This design was run with modified .lib files in place of the original ASAP7 PDK's. Gate delays, capacitances and power were changed (see the excerpt below), so these are not the results of the original ASAP7. The PDK's .lef, .gds and wire RC files are unchanged.

<file path="src/rtl/pattern_det_ctrl.sv">
// Serial bit-pattern detector controller: programmable pattern, match counting,
// threshold completion and cycle-window timeout.
module pattern_det_ctrl #(
    parameter int unsigned MAX_LEN = 8,
    parameter int unsigned CW      = 8,
    parameter int unsigned TW      = 16
) (
    input  logic                         clk,
    input  logic                         reset,
    input  logic [MAX_LEN-1:0]           cfg_pattern,
    input  logic [$clog2(MAX_LEN+1)-1:0] cfg_len,
    input  logic                         cfg_overlap,
    input  logic [CW-1:0]                cfg_threshold,
    input  logic [TW-1:0]                cfg_window,
    input  logic                         start,
    input  logic                         stop,
    input  logic                         bit_valid,
    input  logic                         bit_in,
    output logic                         busy,
    output logic                         match,
    output logic [CW-1:0]                match_count,
    output logic                         done,
    output logic                         timeout,
    output logic                         err
);

    localparam int unsigned LW = $clog2(MAX_LEN + 1);
    localparam logic [LW-1:0] LEN_MAX = LW'(MAX_LEN);
    localparam logic [CW-1:0] CNT_MAX = '1;

    typedef enum logic [1:0] {
        S_IDLE  = 2'd0,
        S_ARMED = 2'd1,
        S_DONE  = 2'd2,
        S_TMO   = 2'd3
    } state_t;

    state_t             state_q, state_d;
    logic [MAX_LEN-1:0] hist_q, hist_d;
    logic [LW-1:0]      seen_q, seen_d;
    logic [CW-1:0]      cnt_q, cnt_d;
    logic [TW-1:0]      wcnt_q, wcnt_d;

    // latched configuration
    logic [MAX_LEN-1:0] pat_q, pat_d;
    logic [LW-1:0]      len_q, len_d;
    logic               ovl_q, ovl_d;
    logic [CW-1:0]      thr_q, thr_d;
    logic [TW-1:0]      win_q, win_d;

    logic               match_d, err_d;
    logic [MAX_LEN-1:0] len_mask;
    logic [CW-1:0]      thr_eff;
    logic               len_ok;

    // mask selecting the low len_q history bits
    always_comb begin
        len_mask = '0;
        for (int unsigned i = 0; i < MAX_LEN; i++) begin
            len_mask[i] = (i < 32'(len_q));
        end
    end

    assign thr_eff = (thr_q == '0) ? CW'(1) : thr_q;
    assign len_ok  = (cfg_len != '0) && (cfg_len <= LEN_MAX);

    // next-state, datapath and output decode
    always_comb begin
        state_d = state_q;
        hist_d  = hist_q;
        seen_d  = seen_q;
        cnt_d   = cnt_q;
        wcnt_d  = wcnt_q;
        pat_d   = pat_q;
        len_d   = len_q;
        ovl_d   = ovl_q;
        thr_d   = thr_q;
        win_d   = win_q;
        match_d = 1'b0;
        err_d   = 1'b0;

        case (state_q)
            S_ARMED: begin
                if (stop) begin
                    state_d = S_IDLE;
                end else begin
                    if (bit_valid) begin
                        hist_d = {hist_q[MAX_LEN-2:0], bit_in};
                        seen_d = (seen_q == LEN_MAX) ? seen_q : seen_q + LW'(1);
                        if ((seen_d >= len_q) && (((hist_d ^ pat_q) & len_mask) == '0)) begin
                            match_d = 1'b1;
                            if (cnt_q != CNT_MAX) begin
                                cnt_d = cnt_q + CW'(1);
                            end
                            if (!ovl_q) begin
                                seen_d = '0;
                            end
                            if (cnt_d == thr_eff) begin
                                state_d = S_DONE;
                            end
                        end
                    end
                    if (win_q != '0) begin
                        wcnt_d = wcnt_q + TW'(1);
                        // threshold completion takes priority over expiry
                        if ((state_d == S_ARMED) && (wcnt_d == win_q)) begin
                            state_d = S_TMO;
                        end
                    end
                end
            end
            default: begin
                if (start && !stop) begin
                    if (len_ok) begin
                        state_d = S_ARMED;
                        pat_d   = cfg_pattern;
                        len_d   = cfg_len;
                        ovl_d   = cfg_overlap;
                        thr_d   = cfg_threshold;
                        win_d   = cfg_window;
                        hist_d  = '0;
                        seen_d  = '0;
                        cnt_d   = '0;
                        wcnt_d  = '0;
                    end else begin
                        err_d = 1'b1;
                    end
                end
            end
        endcase
    end

    // state, datapath and registered outputs
    always_ff @(posedge clk) begin
        if (reset) begin
            state_q     <= S_IDLE;
            hist_q      <= '0;
            seen_q      <= '0;
            cnt_q       <= '0;
            wcnt_q      <= '0;
            pat_q       <= '0;
            len_q       <= '0;
            ovl_q       <= 1'b0;
            thr_q       <= '0;
            win_q       <= '0;
            busy        <= 1'b0;
            match       <= 1'b0;
            match_count <= '0;
            done        <= 1'b0;
            timeout     <= 1'b0;
            err         <= 1'b0;
        end else begin
            state_q     <= state_d;
            hist_q      <= hist_d;
            seen_q      <= seen_d;
            cnt_q       <= cnt_d;
            wcnt_q      <= wcnt_d;
            pat_q       <= pat_d;
            len_q       <= len_d;
            ovl_q       <= ovl_d;
            thr_q       <= thr_d;
            win_q       <= win_d;
            busy        <= (state_d == S_ARMED);
            match       <= match_d;
            match_count <= cnt_d;
            done        <= (state_d == S_DONE);
            timeout     <= (state_d == S_TMO);
            err         <= err_d;
        end
    end

endmodule
</file>
<file path="config.mk">
export PLATFORM = asap7
export DESIGN_NAME = pattern_det_ctrl
export DESIGN_NICKNAME = d
export VERILOG_FILES = /design/src/rtl/pattern_det_ctrl.sv
export SDC_FILE = /design/constraint.sdc
export NUM_CORES = 1
export LEC_CHECK = 0
export BUFFER_PORTS_ARGS = -buffer_cell BUFx4_ASAP7_75t_R
export CAP_MARGIN = 20
export CORE_UTILIZATION = 50
export CORNER = TC
export CTS_CLUSTER_DIAMETER = 20
export CTS_CLUSTER_SIZE = 20
export DETAILED_ROUTE_END_ITERATION = 12
export MAX_ROUTING_LAYER = M5
export PLACE_DENSITY = 0.77
export SYNTH_ARGS = -nofsm -noshare
export SYNTH_HDL_FRONTEND = slang
export SYNTH_SLANG_ARGS = --single-unit
export TC_NLDM_LIB_FILES = /design/modified/asap7sc7p5t_AO_RVT_TT_nldm_211120.lib /design/modified/asap7sc7p5t_INVBUF_RVT_TT_nldm_220122.lib /design/modified/asap7sc7p5t_OA_RVT_TT_nldm_211120.lib /design/modified/asap7sc7p5t_SIMPLE_RVT_TT_nldm_211120.lib /design/modified/asap7sc7p5t_SEQ_RVT_TT_nldm_220123.lib
</file>
<file path="constraint.sdc">
# times in ps, capacitances in fF
create_clock -name clk -period 1190 [get_ports clk]
set_input_delay 119 -clock clk [delete_from_list [all_inputs] [get_ports clk]]
set_output_delay 119 -clock clk [all_outputs]
set_load 5 [all_outputs]
</file>
<file path="asap7_excerpts/config.mk">
# Excerpt of asap7/config.mk
# The design's config.mk overrides what is set with ?=.
export DONT_USE_CELLS          = *x1p*_ASAP7* *xp*_ASAP7*
export DONT_USE_CELLS          += SDF* ICG*
export MIN_ROUTING_LAYER       ?= M2
export MIN_CLK_ROUTING_LAYER   ?= M4
export MAX_ROUTING_LAYER       ?= M7
</file>
<file path="asap7_excerpts/tech.lef">
# Excerpt of asap7/lef/asap7_tech_1x_201209.lef
LAYER M2
  TYPE ROUTING ;
  DIRECTION HORIZONTAL ;
  WIDTH 0.018 ;
  PITCH 0.045 0.036 ;
END M2
LAYER M3
  TYPE ROUTING ;
  DIRECTION VERTICAL ;
  PITCH 0.036 ;
  WIDTH 0.018 ;
END M3
LAYER M4
  TYPE ROUTING ;
  DIRECTION HORIZONTAL ;
  PITCH 0.048 ;
  WIDTH 0.024 ;
END M4
LAYER M5
  TYPE ROUTING ;
  DIRECTION VERTICAL ;
  PITCH 0.048 ;
  WIDTH 0.024 ;
END M5
LAYER M6
  TYPE ROUTING ;
  DIRECTION HORIZONTAL ;
  PITCH 0.064 ;
  WIDTH 0.032 ;
END M6
LAYER M7
  TYPE ROUTING ;
  DIRECTION VERTICAL ;
  PITCH 0.064 ;
  WIDTH 0.032 ;
  TYPE ROUTING ;
  DIRECTION VERTICAL ;
END M7
# Excerpt of asap7/lef/asap7sc7p5t_28_R_1x_220121a.lef
SITE asap7sc7p5t
  CLASS CORE ;
  SIZE 0.054 BY 0.270 ;
END asap7sc7p5t
</file>
<file path="asap7_excerpts/setRC.tcl">
# Excerpt of asap7/setRC.tcl
# Resistance in kohm and capacitance in fF, per um of wire. Final timing uses extracted values instead.
set_layer_rc -layer M2 -resistance 4.62311E-02 -capacitance 1.84542E-01
set_layer_rc -layer M3 -resistance 3.63251E-02 -capacitance 1.53955E-01
set_layer_rc -layer M4 -resistance 2.03083E-02 -capacitance 1.89434E-01
set_layer_rc -layer M5 -resistance 1.93005E-02 -capacitance 1.71593E-01
set_layer_rc -layer M6 -resistance 1.18619E-02 -capacitance 1.76146E-01
set_layer_rc -layer M7 -resistance 1.25311E-02 -capacitance 1.47030E-01
set_wire_rc -signal -resistance 3.23151E-02 -capacitance 1.73323E-01
set_wire_rc -clock -resistance 5.13971E-02 -capacitance 1.44549E-01
</file>
<file path="asap7_excerpts/modified/cells.lib">
/* modified .lib: these are not the original PDK's values */
/* Excerpt of the modified library that the flow read. Cells: for some kinds of gate, the type with
   the most total area after synthesis of the first run. Some cells of the worst setup path after
   synthesis of the first run are included. Some of that path's arcs have their delay table, with
   only the index points near the path's slews and loads. Of an arc's conditions, only those that
   set its delay on the path are kept. The other tables are samples, cut to their first index
   points. All files have the units and conditions of the first. Other cells, attributes and tables
   are omitted. */
/* /design/modified/asap7sc7p5t_AO_RVT_TT_nldm_211120.lib (modified) */
library (asap7sc7p5t_AO_RVT_TT_nldm_211120) {
  delay_model : table_lookup;
  capacitive_load_unit (1,ff);
  leakage_power_unit : "1pW";
  time_unit : "1ps";
  voltage_unit : "1V";
  nom_voltage : 0.7;
  lu_table_template (delay_template_7x7_x1) {
    variable_1 : input_net_transition;
    variable_2 : total_output_net_capacitance;
  }
  cell (AO21x1_ASAP7_75t_R) {
    area : 0.08748;
    pin (Y) {
      direction : output;
      function : "(A1 * A2) + (B)";
      max_capacitance : 46.08;
      timing () {
        related_pin : "B";
        timing_sense : positive_unate;
        timing_type : combinational;
        when : "(!A1 * A2)";
        cell_fall (delay_template_7x7_x1) {
          index_1 ("5, 10");
          index_2 ("0.72, 1.44, 2.88");
          values ( \
            "25.3882, 29.1107, 35.536", \
            "26.9112, 30.6341, 37.0555" \
          );
        }
      }
    }
    pin (A1) {
      direction : input;
      capacitance : 0.472621;
    }
    pin (A2) {
      direction : input;
      capacitance : 0.484517;
    }
    pin (B) {
      direction : input;
      capacitance : 0.485126;
    }
  }
  cell (AOI21x1_ASAP7_75t_R) {
    area : 0.11664;
    leakage_power () {
      value : 185.36;
    }
    pin (Y) {
      direction : output;
      function : "(!A1 * !B) + (!A2 * !B)";
      max_capacitance : 23.04;
    }
    pin (A1) {
      direction : input;
      capacitance : 0.945642;
    }
    pin (A2) {
      direction : input;
      capacitance : 0.818796;
    }
    pin (B) {
      direction : input;
      capacitance : 0.964215;
    }
  }
}
/* /design/modified/asap7sc7p5t_INVBUF_RVT_TT_nldm_220122.lib (modified) */
library (asap7sc7p5t_INVBUF_RVT_TT_nldm_211120) {
  lu_table_template (delay_template_7x7_x1) {
    variable_1 : input_net_transition;
    variable_2 : total_output_net_capacitance;
  }
  power_lut_template (power_template_7x7_x1) {
    variable_1 : input_transition_time;
    variable_2 : total_output_net_capacitance;
  }
  cell (BUFx2_ASAP7_75t_R) {
    area : 0.0729;
    leakage_power () {
      value : 210.096;
    }
    pin (Y) {
      direction : output;
      function : "A";
      max_capacitance : 92.16;
      internal_power () {
        related_pin : "A";
        rise_power (power_template_7x7_x1) {
          index_1 ("5, 10");
          index_2 ("1.44, 2.88");
          values ( \
            "0.222455, 0.233093", \
            "0.217789, 0.227544" \
          );
        }
      }
    }
    pin (A) {
      direction : input;
      capacitance : 0.400709;
    }
  }
  cell (BUFx4f_ASAP7_75t_R) {
    area : 0.11664;
    pin (Y) {
      direction : output;
      function : "A";
      max_capacitance : 184.32;
      timing () {
        related_pin : "A";
        timing_sense : positive_unate;
        timing_type : combinational;
        cell_fall (delay_template_7x7_x1) {
          index_1 ("20, 40");
          index_2 ("2.88, 5.76, 11.52");
          values ( \
            "25.9233, 29.3131, 35.1978", \
            "32.9375, 36.48, 42.476" \
          );
        }
      }
    }
    pin (A) {
      direction : input;
      capacitance : 0.753142;
    }
  }
  cell (INVx1_ASAP7_75t_R) {
    area : 0.04374;
    leakage_power () {
      value : 58.8326;
    }
    pin (Y) {
      direction : output;
      function : "!A";
      max_capacitance : 46.08;
      timing () {
        related_pin : "A";
        timing_sense : negative_unate;
        timing_type : combinational;
        cell_rise (delay_template_7x7_x1) {
          index_1 ("5, 10, 20");
          index_2 ("0.72, 1.44");
          values ( \
            "5.66386, 8.06982", \
            "7.13348, 9.52504", \
            "9.50642, 12.5203" \
          );
        }
      }
    }
    pin (A) {
      direction : input;
      capacitance : 0.440149;
    }
  }
}
/* /design/modified/asap7sc7p5t_OA_RVT_TT_nldm_211120.lib (modified) */
library (asap7sc7p5t_OA_RVT_TT_nldm_211120) {
  lu_table_template (delay_template_7x7_x1) {
    variable_1 : input_net_transition;
    variable_2 : total_output_net_capacitance;
  }
  power_lut_template (power_template_7x7_x1) {
    variable_1 : input_transition_time;
    variable_2 : total_output_net_capacitance;
  }
  cell (OA211x2_ASAP7_75t_R) {
    area : 0.11664;
    leakage_power () {
      value : 160.03;
    }
    pin (Y) {
      direction : output;
      function : "(A1 * B * C) + (A2 * B * C)";
      max_capacitance : 92.16;
      internal_power () {
        related_pin : "C";
        when : "(!A1 * A2 * B)";
        rise_power (power_template_7x7_x1) {
          index_1 ("5, 10");
          index_2 ("1.44, 2.88");
          values ( \
            "0.220766, 0.228017", \
            "0.218453, 0.225868" \
          );
        }
      }
    }
    pin (A1) {
      direction : input;
      capacitance : 0.453926;
    }
    pin (A2) {
      direction : input;
      capacitance : 0.480724;
    }
    pin (B) {
      direction : input;
      capacitance : 0.366245;
    }
    pin (C) {
      direction : input;
      capacitance : 0.376142;
    }
  }
  cell (OA21x2_ASAP7_75t_R) {
    area : 0.10206;
    pin (Y) {
      direction : output;
      function : "(A1 * B) + (A2 * B)";
      max_capacitance : 92.16;
      timing () {
        related_pin : "A2";
        timing_sense : positive_unate;
        timing_type : combinational;
        cell_fall (delay_template_7x7_x1) {
          index_1 ("10, 20");
          index_2 ("1.44, 2.88");
          values ( \
            "29.382, 33.4354", \
            "33.0682, 37.1201" \
          );
        }
      }
    }
    pin (A1) {
      direction : input;
      capacitance : 0.515856;
    }
    pin (A2) {
      direction : input;
      capacitance : 0.543949;
    }
    pin (B) {
      direction : input;
      capacitance : 0.532568;
    }
  }
}
/* /design/modified/asap7sc7p5t_SIMPLE_RVT_TT_nldm_211120.lib (modified) */
library (asap7sc7p5t_SIMPLE_RVT_TT_nldm_211120) {
  lu_table_template (delay_template_7x7_x1) {
    variable_1 : input_net_transition;
    variable_2 : total_output_net_capacitance;
  }
  cell (AND3x2_ASAP7_75t_R) {
    area : 0.10206;
    pin (Y) {
      direction : output;
      function : "(A * B * C)";
      max_capacitance : 92.16;
      timing () {
        related_pin : "C";
        timing_sense : positive_unate;
        timing_type : combinational;
        cell_rise (delay_template_7x7_x1) {
          index_1 ("20, 40, 80");
          index_2 ("1.44, 2.88");
          values ( \
            "39.0353, 44.3129", \
            "43.0101, 48.3479", \
            "49.2903, 54.7554" \
          );
        }
      }
    }
    pin (A) {
      direction : input;
      capacitance : 0.507794;
    }
    pin (B) {
      direction : input;
      capacitance : 0.473692;
    }
    pin (C) {
      direction : input;
      capacitance : 0.502338;
    }
  }
  cell (AND4x1_ASAP7_75t_R) {
    area : 0.10206;
    leakage_power () {
      value : 122.53;
    }
    pin (Y) {
      direction : output;
      function : "(A * B * C * D)";
      max_capacitance : 46.08;
    }
    pin (A) {
      direction : input;
      capacitance : 0.511373;
    }
    pin (B) {
      direction : input;
      capacitance : 0.475168;
    }
    pin (C) {
      direction : input;
      capacitance : 0.472401;
    }
    pin (D) {
      direction : input;
      capacitance : 0.48829;
    }
  }
  cell (NAND2x1_ASAP7_75t_R) {
    area : 0.08748;
    leakage_power () {
      value : 169.698;
    }
    pin (Y) {
      direction : output;
      function : "(!A) + (!B)";
      max_capacitance : 46.08;
      timing () {
        related_pin : "A";
        timing_sense : negative_unate;
        timing_type : combinational;
        cell_rise (delay_template_7x7_x1) {
          index_1 ("5, 10");
          index_2 ("0.72, 1.44");
          values ( \
            "8.92431, 11.4735", \
            "10.3995, 13.0324" \
          );
        }
      }
    }
    pin (A) {
      direction : input;
      capacitance : 1.00999;
    }
    pin (B) {
      direction : input;
      capacitance : 1.01014;
    }
  }
  cell (NOR2x1_ASAP7_75t_R) {
    area : 0.08748;
    leakage_power () {
      value : 101.758;
    }
    pin (Y) {
      direction : output;
      function : "(!A * !B)";
      max_capacitance : 46.08;
      timing () {
        related_pin : "A";
        timing_sense : negative_unate;
        timing_type : combinational;
        cell_rise (delay_template_7x7_x1) {
          index_1 ("5, 10, 20");
          index_2 ("0.72, 1.44, 2.88");
          values ( \
            "8.26157, 10.759, 15.6791", \
            "9.60001, 12.1172, 17.0628", \
            "11.7251, 14.526, 19.4982" \
          );
        }
      }
    }
    pin (A) {
      direction : input;
      capacitance : 0.791074;
    }
    pin (B) {
      direction : input;
      capacitance : 0.803572;
    }
  }
  cell (OR3x1_ASAP7_75t_R) {
    area : 0.08748;
    leakage_power () {
      value : 118.544;
    }
    pin (Y) {
      direction : output;
      function : "(A) + (B) + (C)";
      max_capacitance : 46.08;
    }
    pin (A) {
      direction : input;
      capacitance : 0.615169;
    }
    pin (B) {
      direction : input;
      capacitance : 0.575184;
    }
    pin (C) {
      direction : input;
      capacitance : 0.575482;
    }
  }
  cell (OR5x1_ASAP7_75t_R) {
    area : 0.11664;
    pin (Y) {
      direction : output;
      function : "(A) + (B) + (C) + (D) + (E)";
      max_capacitance : 46.08;
      timing () {
        related_pin : "E";
        timing_sense : positive_unate;
        timing_type : combinational;
        cell_fall (delay_template_7x7_x1) {
          index_1 ("10, 20, 40");
          index_2 ("0.72, 1.44");
          values ( \
            "39.5506, 43.3933", \
            "41.1526, 44.9998", \
            "43.8986, 47.7574" \
          );
        }
      }
    }
    pin (A) {
      direction : input;
      capacitance : 0.537327;
    }
    pin (B) {
      direction : input;
      capacitance : 0.488454;
    }
    pin (C) {
      direction : input;
      capacitance : 0.486726;
    }
    pin (D) {
      direction : input;
      capacitance : 0.487381;
    }
    pin (E) {
      direction : input;
      capacitance : 0.526182;
    }
  }
  cell (XNOR2x2_ASAP7_75t_R) {
    area : 0.16038;
    leakage_power () {
      value : 395.017;
    }
    pin (Y) {
      direction : output;
      function : "(A * B) + (!A * !B)";
      max_capacitance : 92.16;
      timing () {
        related_pin : "B";
        timing_sense : negative_unate;
        timing_type : combinational;
        when : "!A";
        cell_rise (delay_template_7x7_x1) {
          index_1 ("10, 20");
          index_2 ("1.44, 2.88, 5.76");
          values ( \
            "30.3321, 33.6782, 39.8062", \
            "33.3766, 36.7479, 42.8774" \
          );
        }
      }
    }
    pin (A) {
      direction : input;
      capacitance : 0.826757;
    }
    pin (B) {
      direction : input;
      capacitance : 0.799296;
    }
  }
}
/* /design/modified/asap7sc7p5t_SEQ_RVT_TT_nldm_220123.lib (modified) */
library (asap7sc7p5t_SEQ_RVT_TT_nldm_220123) {
  lu_table_template (delay_template_7x7) {
    variable_1 : input_net_transition;
    variable_2 : total_output_net_capacitance;
  }
  power_lut_template (passive_power_template_7x1) {
    variable_1 : input_transition_time;
  }
  cell (DFFHQNx1_ASAP7_75t_R) {
    area : 0.2916;
    leakage_power () {
      value : 273.387;
    }
    pin (QN) {
      direction : output;
      function : "IQN";
      max_capacitance : 46.08;
      timing () {
        related_pin : "CLK";
        timing_sense : non_unate;
        timing_type : rising_edge;
        cell_fall (delay_template_7x7) {
          index_1 ("5, 10");
          index_2 ("0.72, 1.44");
          values ( \
            "63.1011, 70.3744", \
            "65.5181, 72.7894" \
          );
        }
      }
    }
    pin (CLK) {
      direction : input;
      capacitance : 0.43201;
      internal_power () {
        when : "(!D * !QN)";
        fall_power (passive_power_template_7x1) {
          index_1 ("5, 10");
          values ( \
            "0.631221, 0.627446" \
          );
        }
      }
    }
    pin (D) {
      direction : input;
      capacitance : 0.508528;
    }
    ff (IQN,IQNN) {
      clocked_on : "CLK";
      next_state : "!D";
    }
  }
}
</file>
The following results are with the modified .lib, not the original.
Use of the excerpt's cells after synthesis of the first run.
Cells by type: DFFHQNx1 (count 79, total area 23.036 um2); BUFx2 (count 84, total area 6.124 um2); OA211x2 (count 49, total area 5.715 um2); NAND2x1 (count 56, total area 4.899 um2); XNOR2x2 (count 29, total area 4.651 um2); OR3x1 (count 41, total area 3.587 um2); OA21x2 (count 28, total area 2.858 um2); AOI21x1 (count 23, total area 2.683 um2); NOR2x1 (count 24, total area 2.100 um2); INVx1 (count 44, total area 1.925 um2); AO21x1 (count 19, total area 1.662 um2); AND4x1 (count 15, total area 1.531 um2); BUFx4f (count 2, total area 0.233 um2); OR5x1 (count 2, total area 0.233 um2); AND3x2 (count 2, total area 0.204 um2); other types (23) (count 92, total area 11.197 um2); all cells (count 589, total area 72.638 um2).

Slew, load and delay along the worst setup path after synthesis of the first run. Ideal clock, no wire load.

Path kind: register to register. Clock arrival at the launching flip-flop: 0.0 ps.

Arcs: DFFHQNx1 (arc CLK->QN, edge in and out rise->fall, slew at the input 0.0 ps, load 0.75 fF, cell delay 61.0 ps); BUFx4f (arc A->Y, edge in and out fall->fall, slew at the input 26.4 ps, load 5.89 fF, cell delay 31.8 ps); OR5x1 (arc E->Y, edge in and out fall->fall, slew at the input 16.8 ps, load 0.47 fF, cell delay 39.3 ps); BUFx3 (arc A->Y, edge in and out fall->fall, slew at the input 12.4 ps, load 4.55 fF, cell delay 26.7 ps); OA21x2 (arc A2->Y, edge in and out fall->fall, slew at the input 16.8 ps, load 0.49 fF, cell delay 29.2 ps); AO21x1 (arc B->Y, edge in and out fall->fall, slew at the input 9.9 ps, load 0.71 fF, cell delay 26.8 ps); XNOR2x2 (arc B->Y, edge in and out fall->rise, slew at the input 13.2 ps, load 0.40 fF, cell delay 28.9 ps); AND5x1 (arc C->Y, edge in and out rise->rise, slew at the input 9.0 ps, load 0.89 fF, cell delay 50.0 ps); AO33x2 (arc A1->Y, edge in and out rise->rise, slew at the input 22.7 ps, load 0.39 fF, cell delay 38.9 ps); AO32x2 (arc A3->Y, edge in and out rise->rise, slew at the input 14.3 ps, load 2.78 fF, cell delay 41.4 ps); AND3x2 (arc C->Y, edge in and out rise->rise, slew at the input 26.1 ps, load 0.51 fF, cell delay 36.8 ps).

Arrival: 410.8 ps. Data required time: 1161.4 ps. Setup slack: 750.6 ps.

The following results are with the modified .lib, not the original.
==> summary.md, run 1 <==
| Metric | Value |
|---|---|
| DRT Pass-1 Iters | 2 |
| CTS tree | built |
| RePlAce Congestion | 0.6054 |
| # nets final | 604 |
| Leakage | 93.35 nW |
| Worst-case clock buffer depth | 2 |
| GR Util M2 | 0.1835 |
| Peak VDD IR | 0.7011 mV |
| Gr ovfl total | 0 |
| Synth top area share | 0.3171 |
| Worst Skew | 4.162 ps |
| Fillers | 722 |
| Initial core utilization | 0.5100 |
| Die area | 197.5 um2 |
| DIE WIDTH | 14.05 um |
| Vias after detailed routing | 4802 |
| Outcome | finished clean |
| Area growth from synthesis to layout | 4.114% |
| Gates resized, CTS repair | 0 |
| GR peak layer | M2 |
| Final period util | 0.4742 |
| Number of diodes | 0 |
| Hold WC Path Type | in2reg |
| Asr flop ratio synth | 0 |
| # setup viols final | 0 |
| Root buffer cell | BUFx4 |
| Worst setup EP type | flip-flop |
| Req. time, crit path | 1245 ps |
| Synth cell types | 38 |
| Vias in the first global route | 4602 |
| Number of H-tree levels | 3 |
| Post-synthesis cell count | 589 |
| Post-synth top flop | DFFHQNx1 |
| First-pass GRT wire length | 2.102 mm |
| Post-layout util | 0.5310 |
| Area leader, netlist | DFFHQNx1 |
| Gr usage total | 0.1068 |
| RSZ-0062 raised after global routing | false |
| Critical path, cell by cell | INVx1, AND2x2, OR3x1, OR3x1, BUFx3, OA21x2, OA21x2, AND3x2 |
| Crit path max-delay cell type | BUFx3 |
| Core ar. | 142.4 um2 |
| DP HPWL | 898.8 um |
| Worst-margin pin slew | 214.0 ps |
| Final min period | 564.3 ps |
| Die Y | 14.05 um |
| Mapped Nets | 632 |
| Max frequency | 1.772 GHz |
| Crit path setup slack, layout | 625.7 ps |
| Crit path kind | reg2reg |
| DP Worst Slack | 619.2 ps |
| Final setup TNS | 0 ps |
| Num rows | 44 |
| Postcts setup bufs | 0 |
| Ports | 56 |
| Mapped cell area | 72.64 um2 |
| Yosys reg bits | 79 |
| Count leader, synth | BUFx2 |
| Max Cap Viol | 0 |
| Synth top cells by count | BUFx2 (84), DFFHQNx1 (79), NAND2x1 (56) |
| M3 usage in global routing | 0.1651 |
| Pwr/cell area | 2328 nW/um2 |
| Max_slew headroom | 0.3311 |
| Avg Cell Area, Syn | 0.1233 um2 |
| Later-pin clock latency in the skew report | 72 ps |
| Final hold slack | 77.49 ps |
| Worst setup SP type | flip-flop |
| WL per Instance | 1.943 um |
| Residual DRC | 0 |
| IO buf count | 55 |
| Layout cell share with drive strength beyond 1 | 0.3763 |
| Final WL | 1.271 mm |
| Clock transition at path regs | 28 ps |
| Final Hold Viols | 0 |
| CTS buffer count | 9 |
| Overall power | 0.1761 mW |
| Largest net degree at the start of global routing | 58 |
| Starting DRC count in detailed routing | 97 |
| Remaining antenna violation count | 0 |
| Ranking of synthesized cells by area | DFFHQNx1 (32%), BUFx2 (8.4%), OA211x2 (7.9%), NAND2x1 (6.7%), XNOR2x2 (6.4%) |
| Clock Sinks | 79 |
| Seq/Total Area, Yosys | 0.3171 |
| DR vias/cell | 7.343 |
| CP Data Arrival Time | 619 ps |
| Max-slew violations | 0 |
| Largest stage delay on the critical path | 96 ps |
| Crit-path max FO | 55 |
| Cts hold-fix bufs | 0 |
| M4 Track Usage GR | 0.01862 |
| Warnings from Yosys | 1 |
-- layer usage --
metal  routed length, um  up-vias
M7                     0        -
M6                     0        0
M5                    54        0
M4                    88       48
M3                   633      234
M2                   495     2603
M1                     -     1917
-- layout make-up --
cell class	instances	area, um2	area share
Clock buffer	10	1.239	0.01639
Tap cell	88	2.566	0.03393
Inverter	44	1.925	0.02545
Timing Repair Buffer	57	5.788	0.07654
Multi-Input combinational cell	370	40.27	0.5325
Clock inverter	6	0.8019	0.01060
Sequential cell	79	23.04	0.3046
-- critical path, delay by kind of cell (launching register included) --
kind / cells / cell delay [ps]
simple gates: 4 / 217
buf+inv: 2 / 114
flops: 1 / 88
compound gates: 2 / 87
-- report_power, final --
group	internal, mW	switching, mW
clock network	0.0279	0.0277
logic	0.0158	0.0117
registers	0.0898	0.00308
total	0.134	0.0424
-- kinds of logic after synthesis --
logic type,count (synthesis),share of synthesized area
AND/OR/NAND/NOR,187,0.2395
AO/OA/AOI/OAI,143,0.2262
buffers and inverters,140,0.1285
XOR/XNOR,40,0.08872
flip-flops,79,0.3171
-- sequential cells by signal, summed over array words and instances, names as in the netlist, 2 cells and up --
signal   cells
thr_q        8
hist_q       7
win_q       16
state_q      2
seen_q       4
pat_q        8
len_q        4
wcnt_q      16
cnt_q        8
-- cell usage in the layout, fill, tap and decap left out, drive strengths merged, types with 6 or more instances in the layout --
master  instances
DFFHQN         79
AO21           19
OR2             6
NAND2          56
OR4            11
OA21           28
NOR2           24
AND4           15
INV            49
XOR2            9
AOI21          23
BUF            67
XNOR2          31
OA211          49
AND3           12
OAI21          10
AND2           10
OR3            41
-- final timing paths --
check        cells past startpoint          to  slack, ps       start
min reg2reg                      2  wcnt_q[15]         93  wcnt_q[15]
min                              2         err         77       start
max                              8        done        626  state_q[0]
max reg2reg                      8        done        626  state_q[0]
-- stage by stage --
step           std cells  area [um2]
5_1_grt              654       75.63
6_report             654       75.63
3_3_place_gp         638       73.59
3_5_place_dp         638       73.59
2_1_floorplan        589       72.64
4_1_cts              654       75.63
No activity file was read; power rests on OpenSTA's default activity.
==> run 2, diff against run 1 <==
==> constraint.sdc (replaced) <==
# times in ps, capacitances in fF
create_clock -name clk -period 550 [get_ports clk]
set_input_delay 55 -clock clk [delete_from_list [all_inputs] [get_ports clk]]
set_output_delay 55 -clock clk [all_outputs]
set_load 5 [all_outputs]
The following results are with the modified .lib, not the original.
==> summary.md, run 2 (synthesized netlist as in run 1, its figures left out) <==
| Metric | Value |
|---|---|
| Worst setup EP type | flip-flop |
| Clock transition at path regs | 27 ps |
| Hold WC Path Type | in2reg |
| Sw Ratio | 0.2313 |
| Most frequent cells in the layout | DFFHQNx1 (79), BUFx4 (64), NAND2x1 (56) |
| RR Startpoint | wcnt_q[2] |
| Final min period | 473.8 ps |
| Vias after detailed routing | 4784 |
| DIE WIDTH | 14.05 um |
| DRT Pass-1 Iters | 3 |
| Remaining antenna violation count | 0 |
| Die area | 197.5 um2 |
| Leakage | 95.76 nW |
| # setup viols final | 0 |
| Core ar. | 142.4 um2 |
| Largest net degree at the start of global routing | 42 |
| WHS Path Cells | 2 |
| Commonest non-fill, non-tap cell in the layout | DFFHQNx1 |
| Max Cap Viol | 0 |
| DP HPWL | 962.6 um |
| Dpl cells | 648 |
| Starting DRC count in detailed routing | 144 |
| Area growth from synthesis to layout | 4.716% |
| WL per Instance | 1.959 um |
| RSZ-0062 raised after global routing | false |
| Final WL | 1.301 mm |
| Die Y | 14.05 um |
| Final setup TNS | 0 ps |
| Number of diodes | 0 |
| Max frequency | 2.111 GHz |
| Worst Skew | 4.638 ps |
| Sequential share of power | 0.538 |
| Crit path max-delay cell type | DFFHQNx1 |
| Fillers | 711 |
| R2R depth | 8 |
| Clock power share | 0.297 |
| # nets final | 614 |
| Finished Layout Cells | 664 |
| Pwr/cell area | 4896 nW/um2 |
| Final Hold Viols | 0 |
| Num rows | 44 |
| DP Worst Slack | 79.22 ps |
| Crit path setup slack, layout | 76.19 ps |
| Launch point of the worst path | wcnt_q[2] |
| Crit path kind | reg2reg |
| Layout cell share with drive strength beyond 1 | 0.3837 |
| Ports | 56 |
| Overall power | 0.3724 mW |
| Number of H-tree levels | 3 |
| Peak VDD IR | 1.321 mV |
| Later-pin clock latency in the skew report | 70 ps |
| Gates resized, CTS repair | 0 |
| Crit-path max FO | 11 |
| Combinational Power Share | 0.165 |
| Largest registers | wcnt_q x16, win_q x16 |
| Critical path, cell by cell | OR4x1, OR3x1, OR4x1, XNOR2x2, AND4x1, AO33x2, AO32x2, AND3x2 |
| Max-slew violations | 0 |
| Switching power | 0.08613 mW |
| Max_slew headroom | 0.4369 |
| Postcts setup bufs | 0 |
| CTS buffer count | 9 |
| First-pass GRT wire length | 2.115 mm |
| Cts hold-fix bufs | 0 |
| Req. time, crit path | 603 ps |
| Final period util | 0.8615 |
| Worst setup endpoint | timeout |
| Final hold slack | 16.08 ps |
| Root buffer cell | BUFx4 |
| CP Data Arrival Time | 526 ps |
| Gr usage total | 0.1078 |
| CTS tree | built |
| RePlAce Congestion | 0.5966 |
| Worst-case clock buffer depth | 2 |
| IO buf count | 55 |
| Reg2reg end | timeout |
| DR vias/cell | 7.205 |
| Outcome | finished clean |
| Gr ovfl total | 0 |
| Vias in the first global route | 4661 |
| Residual DRC | 0 |
| R2r setup slk | 76 ps |
| Most frequent CP cell | OR4x1 |
| Worst setup SP type | flip-flop |
| Cell Int Power | 0.2862 mW |
| Worst-margin pin slew | 180.2 ps |
| Initial core utilization | 0.5100 |
| Clock Sinks | 79 |
| Largest stage delay on the critical path | 105 ps |
==> run 2: worst max-delay path, delay by kind of cell (launching register included) <==
kind	cells	cell delay (ps)
simple gates	5	237
flops	1	105
compound gates	2	78
xor+xnor	1	33
==> run 2: how the worst min path moves through the flow <==
| stage | from | endpoint | slack (ps) |
|---|---|---|---|
| 6_report | start | err | 16 |
| 3_5_place_dp | wcnt_q[15] | wcnt_q[15] | 93 |
| 4_1_cts | start | err | 14 |
| 3_3_place_gp | wcnt_q[15] | wcnt_q[15] | 93 |
| 2_1_floorplan | start | err | 64 |
| 5_1_grt | start | err | 11 |
==> run 2: per-stage QoR <==
stage	area (um2)	util
after floorplan	72.64	-
after global placement	74.46	0.5228
after detailed placement	74.46	0.5228
after CTS	76.06	0.5341
after global routing	76.06	0.5341
final	76.06	0.5341
==> run 2: area by class of cell <==
type / count / area [um2] / area share
Sequential cell: 79 / 23.04 / 0.3029
Multi-Input combinational cell: 370 / 40.27 / 0.5294
Inverter: 44 / 1.925 / 0.02530
Clock inverter: 6 / 0.3645 / 0.004792
Clock buffer: 10 / 1.239 / 0.01629
Timing Repair Buffer: 67 / 6.663 / 0.08760
Tap cell: 88 / 2.566 / 0.03374
==> run 2: power by group through the flow <==
| stage | Clock, mW | Combinational (mW) | Sequential (mW) |
|---|---|---|---|
| after floorplan | 0 | 0.0552 | 0.206 |
| after global placement | 0 | 0.0610 | 0.208 |
| after detailed placement | 0 | 0.0614 | 0.208 |
| after CTS | 0.112 | 0.0617 | 0.200 |
| after global routing | 0.117 | 0.0645 | 0.201 |
| final | 0.111 | 0.0616 | 0.200 |
==> run 2: metal layers <==
metal | wire length (um) | vias up | track usage
M1 | - | 1938 | -
M6 | 0 | 0 | -
M5 | 50 | 0 | 0.03041
M7 | 0 | - | -
M2 | 497 | 2563 | 0.1801
M3 | 669 | 235 | 0.1726
M4 | 83 | 48 | 0.01902
==> run 3, diff against run 2 <==
--- a/config.mk
+++ b/config.mk
@@ -7,6 +7,7 @@
 export LEC_CHECK = 0
 export BUFFER_PORTS_ARGS = -buffer_cell BUFx4_ASAP7_75t_R
 export CAP_MARGIN = 20
+export CORE_ASPECT_RATIO = 0.9
 export CORE_UTILIZATION = 50
 export CORNER = TC
 export CTS_CLUSTER_DIAMETER = 20
The following results are with the modified .lib, not the original.
==> summary.md, run 3 (synthesized netlist as in run 1, its figures left out) <==
| Metric | Value |
|---|---|
| DP Worst Slack | 76.99 ps |
| CTS tree | built |
| Core ar. | 143.3 um2 |
| Ports | 56 |
| Worst setup endpoint | done |
| # setup viols final | 0 |
| Final Cell Area | 75.86 um2 |
| CP Data Arrival Time | 528 ps |
| Gr usage total | 0.1079 |
| Req. time, crit path | 602 ps |
| Worst Skew | 4.299 ps |
| Commonest non-fill, non-tap cell in the layout | DFFHQNx1 |
| IO buf count | 55 |
| Max frequency | 2.100 GHz |
| DR vias/cell | 7.322 |
| R2R depth | 8 |
| Largest registers | wcnt_q x16, win_q x16 |
| Remaining antenna violation count | 0 |
| Later-pin clock latency in the skew report | 71 ps |
| Worst setup SP type | flip-flop |
| Gr ovfl total | 0 |
| Area growth from synthesis to layout | 4.435% |
| Starting DRC count in detailed routing | 130 |
| Die Y | 13.43 um |
| Clock transition at path regs | 27 ps |
| DP HPWL | 931.4 um |
| Worst-case clock buffer depth | 2 |
| Number of H-tree levels | 3 |
| R2r setup slk | 74 ps |
| # nets final | 610 |
| Max Cap Viol | 0 |
| Final setup TNS | 0 ps |
| Most frequent cells in the layout | DFFHQNx1 (79), BUFx4 (64), NAND2x1 (56) |
| Vias in the first global route | 4492 |
| Cts hold-fix bufs | 0 |
| Launch point of the worst path | wcnt_q[0] |
| Die area | 197.5 um2 |
| Leakage | 95.68 nW |
| Crit-path max FO | 11 |
| Vias after detailed routing | 4796 |
| DRT Pass-1 Iters | 4 |
| Postcts setup bufs | 0 |
| Reg2reg end | done |
| Final Hold Viols | 0 |
| RSZ-0062 raised after global routing | false |
| CTS buffer count | 9 |
| Area post-placement | 74.05 um2 |
| WHS Path Cells | 2 |
| Num rows | 42 |
| RePlAce Congestion | 0.6043 |
| Hold WC Path Type | in2reg |
| Max_slew headroom | 0.1784 |
| Layout cell share with drive strength beyond 1 | 0.3818 |
| RR Startpoint | wcnt_q[0] |
| Crit path kind | reg2reg |
| Crit path setup slack, layout | 73.83 ps |
| DIE WIDTH | 14.70 um |
| Initial core utilization | 0.5069 |
| Final min period | 476.2 ps |
| Final period util | 0.8658 |
| Outcome | finished clean |
| Worst setup EP type | flip-flop |
| Gates resized, CTS repair | 0 |
| First-pass GRT wire length | 2.101 mm |
| Peak VDD IR | 1.647 mV |
| Max-slew violations | 0 |
| Final WL | 1.280 mm |
| Pwr/cell area | 5106 nW/um2 |
| Largest net degree at the start of global routing | 76 |
| Number of diodes | 0 |
| Overall power | 0.3873 mW |
| Worst-margin pin slew | 262.9 ps |
| Residual DRC | 0 |
| Clock Sinks | 79 |
| Root buffer cell | BUFx4 |
| WL per Instance | 1.954 um |
## run 3: cell types whose count changed in the layout (fill, tap and decap cells not counted)
cell	before	now
INVx3	3	1
BUFx3	12	7
BUFx16f	1	2
INVx2	1	3
BUFx6f	0	1
INVx1	46	44
## run 3: layer usage
| metal | vias up | GRT usage | wire length, um |
|---|---|---|---|
| M1 | 1928 | - | - |
| M2 | 2562 | 0.1957 | 525 |
| M3 | 253 | 0.1573 | 612 |
| M4 | 53 | 0.02152 | 94 |
| M5 | 0 | 0.03046 | 49 |
| M6 | 0 | - | 0 |
| M7 | - | - | 0 |
## run 3: critical path: stages, from the launching register on
cell	delay, ps
DFFHQNx1	108
OR4x1	67
OR3x1	49
OR4x1	45
XNOR2x2	33
AND4x1	37
AO33x2	36
AO32x2	43
AND3x2	38
## run 3: per-stage QoR
stage,utilization,instances,hold slack [ps]
after floorplan,-,589,63.93
after global placement,0.5168,640,93.90
after detailed placement,0.5168,640,94.81
after CTS,0.5294,655,16.59
after global routing,0.5294,655,13.51
final,0.5294,655,18.62
## run 3: power by group
part | switching, mW | internal (mW)
Sequential | 0.00599 | 0.194
Clock | 0.0547 | 0.0712
Combinational | 0.0262 | 0.0349
## run 3: layout make-up
cell class	instances	area, um2
fill	714	67.43
multi-input combinational	370	40.27
sequential	79	23.04
timing repair buffer	63	6.371
tap	84	2.449
inverter	44	1.925
clock buffer	11	1.560
clock inverter	4	0.2479
## run 3: worst min path at each step
stage	startpoint	endpoint	slack, ps
floorplan	start	err	64
global placement	hist_q[6]	hist_q[6]	94
detailed placement	wcnt_q[15]	wcnt_q[15]	95
CTS	start	err	17
global route	start	err	14
finish	start	err	19
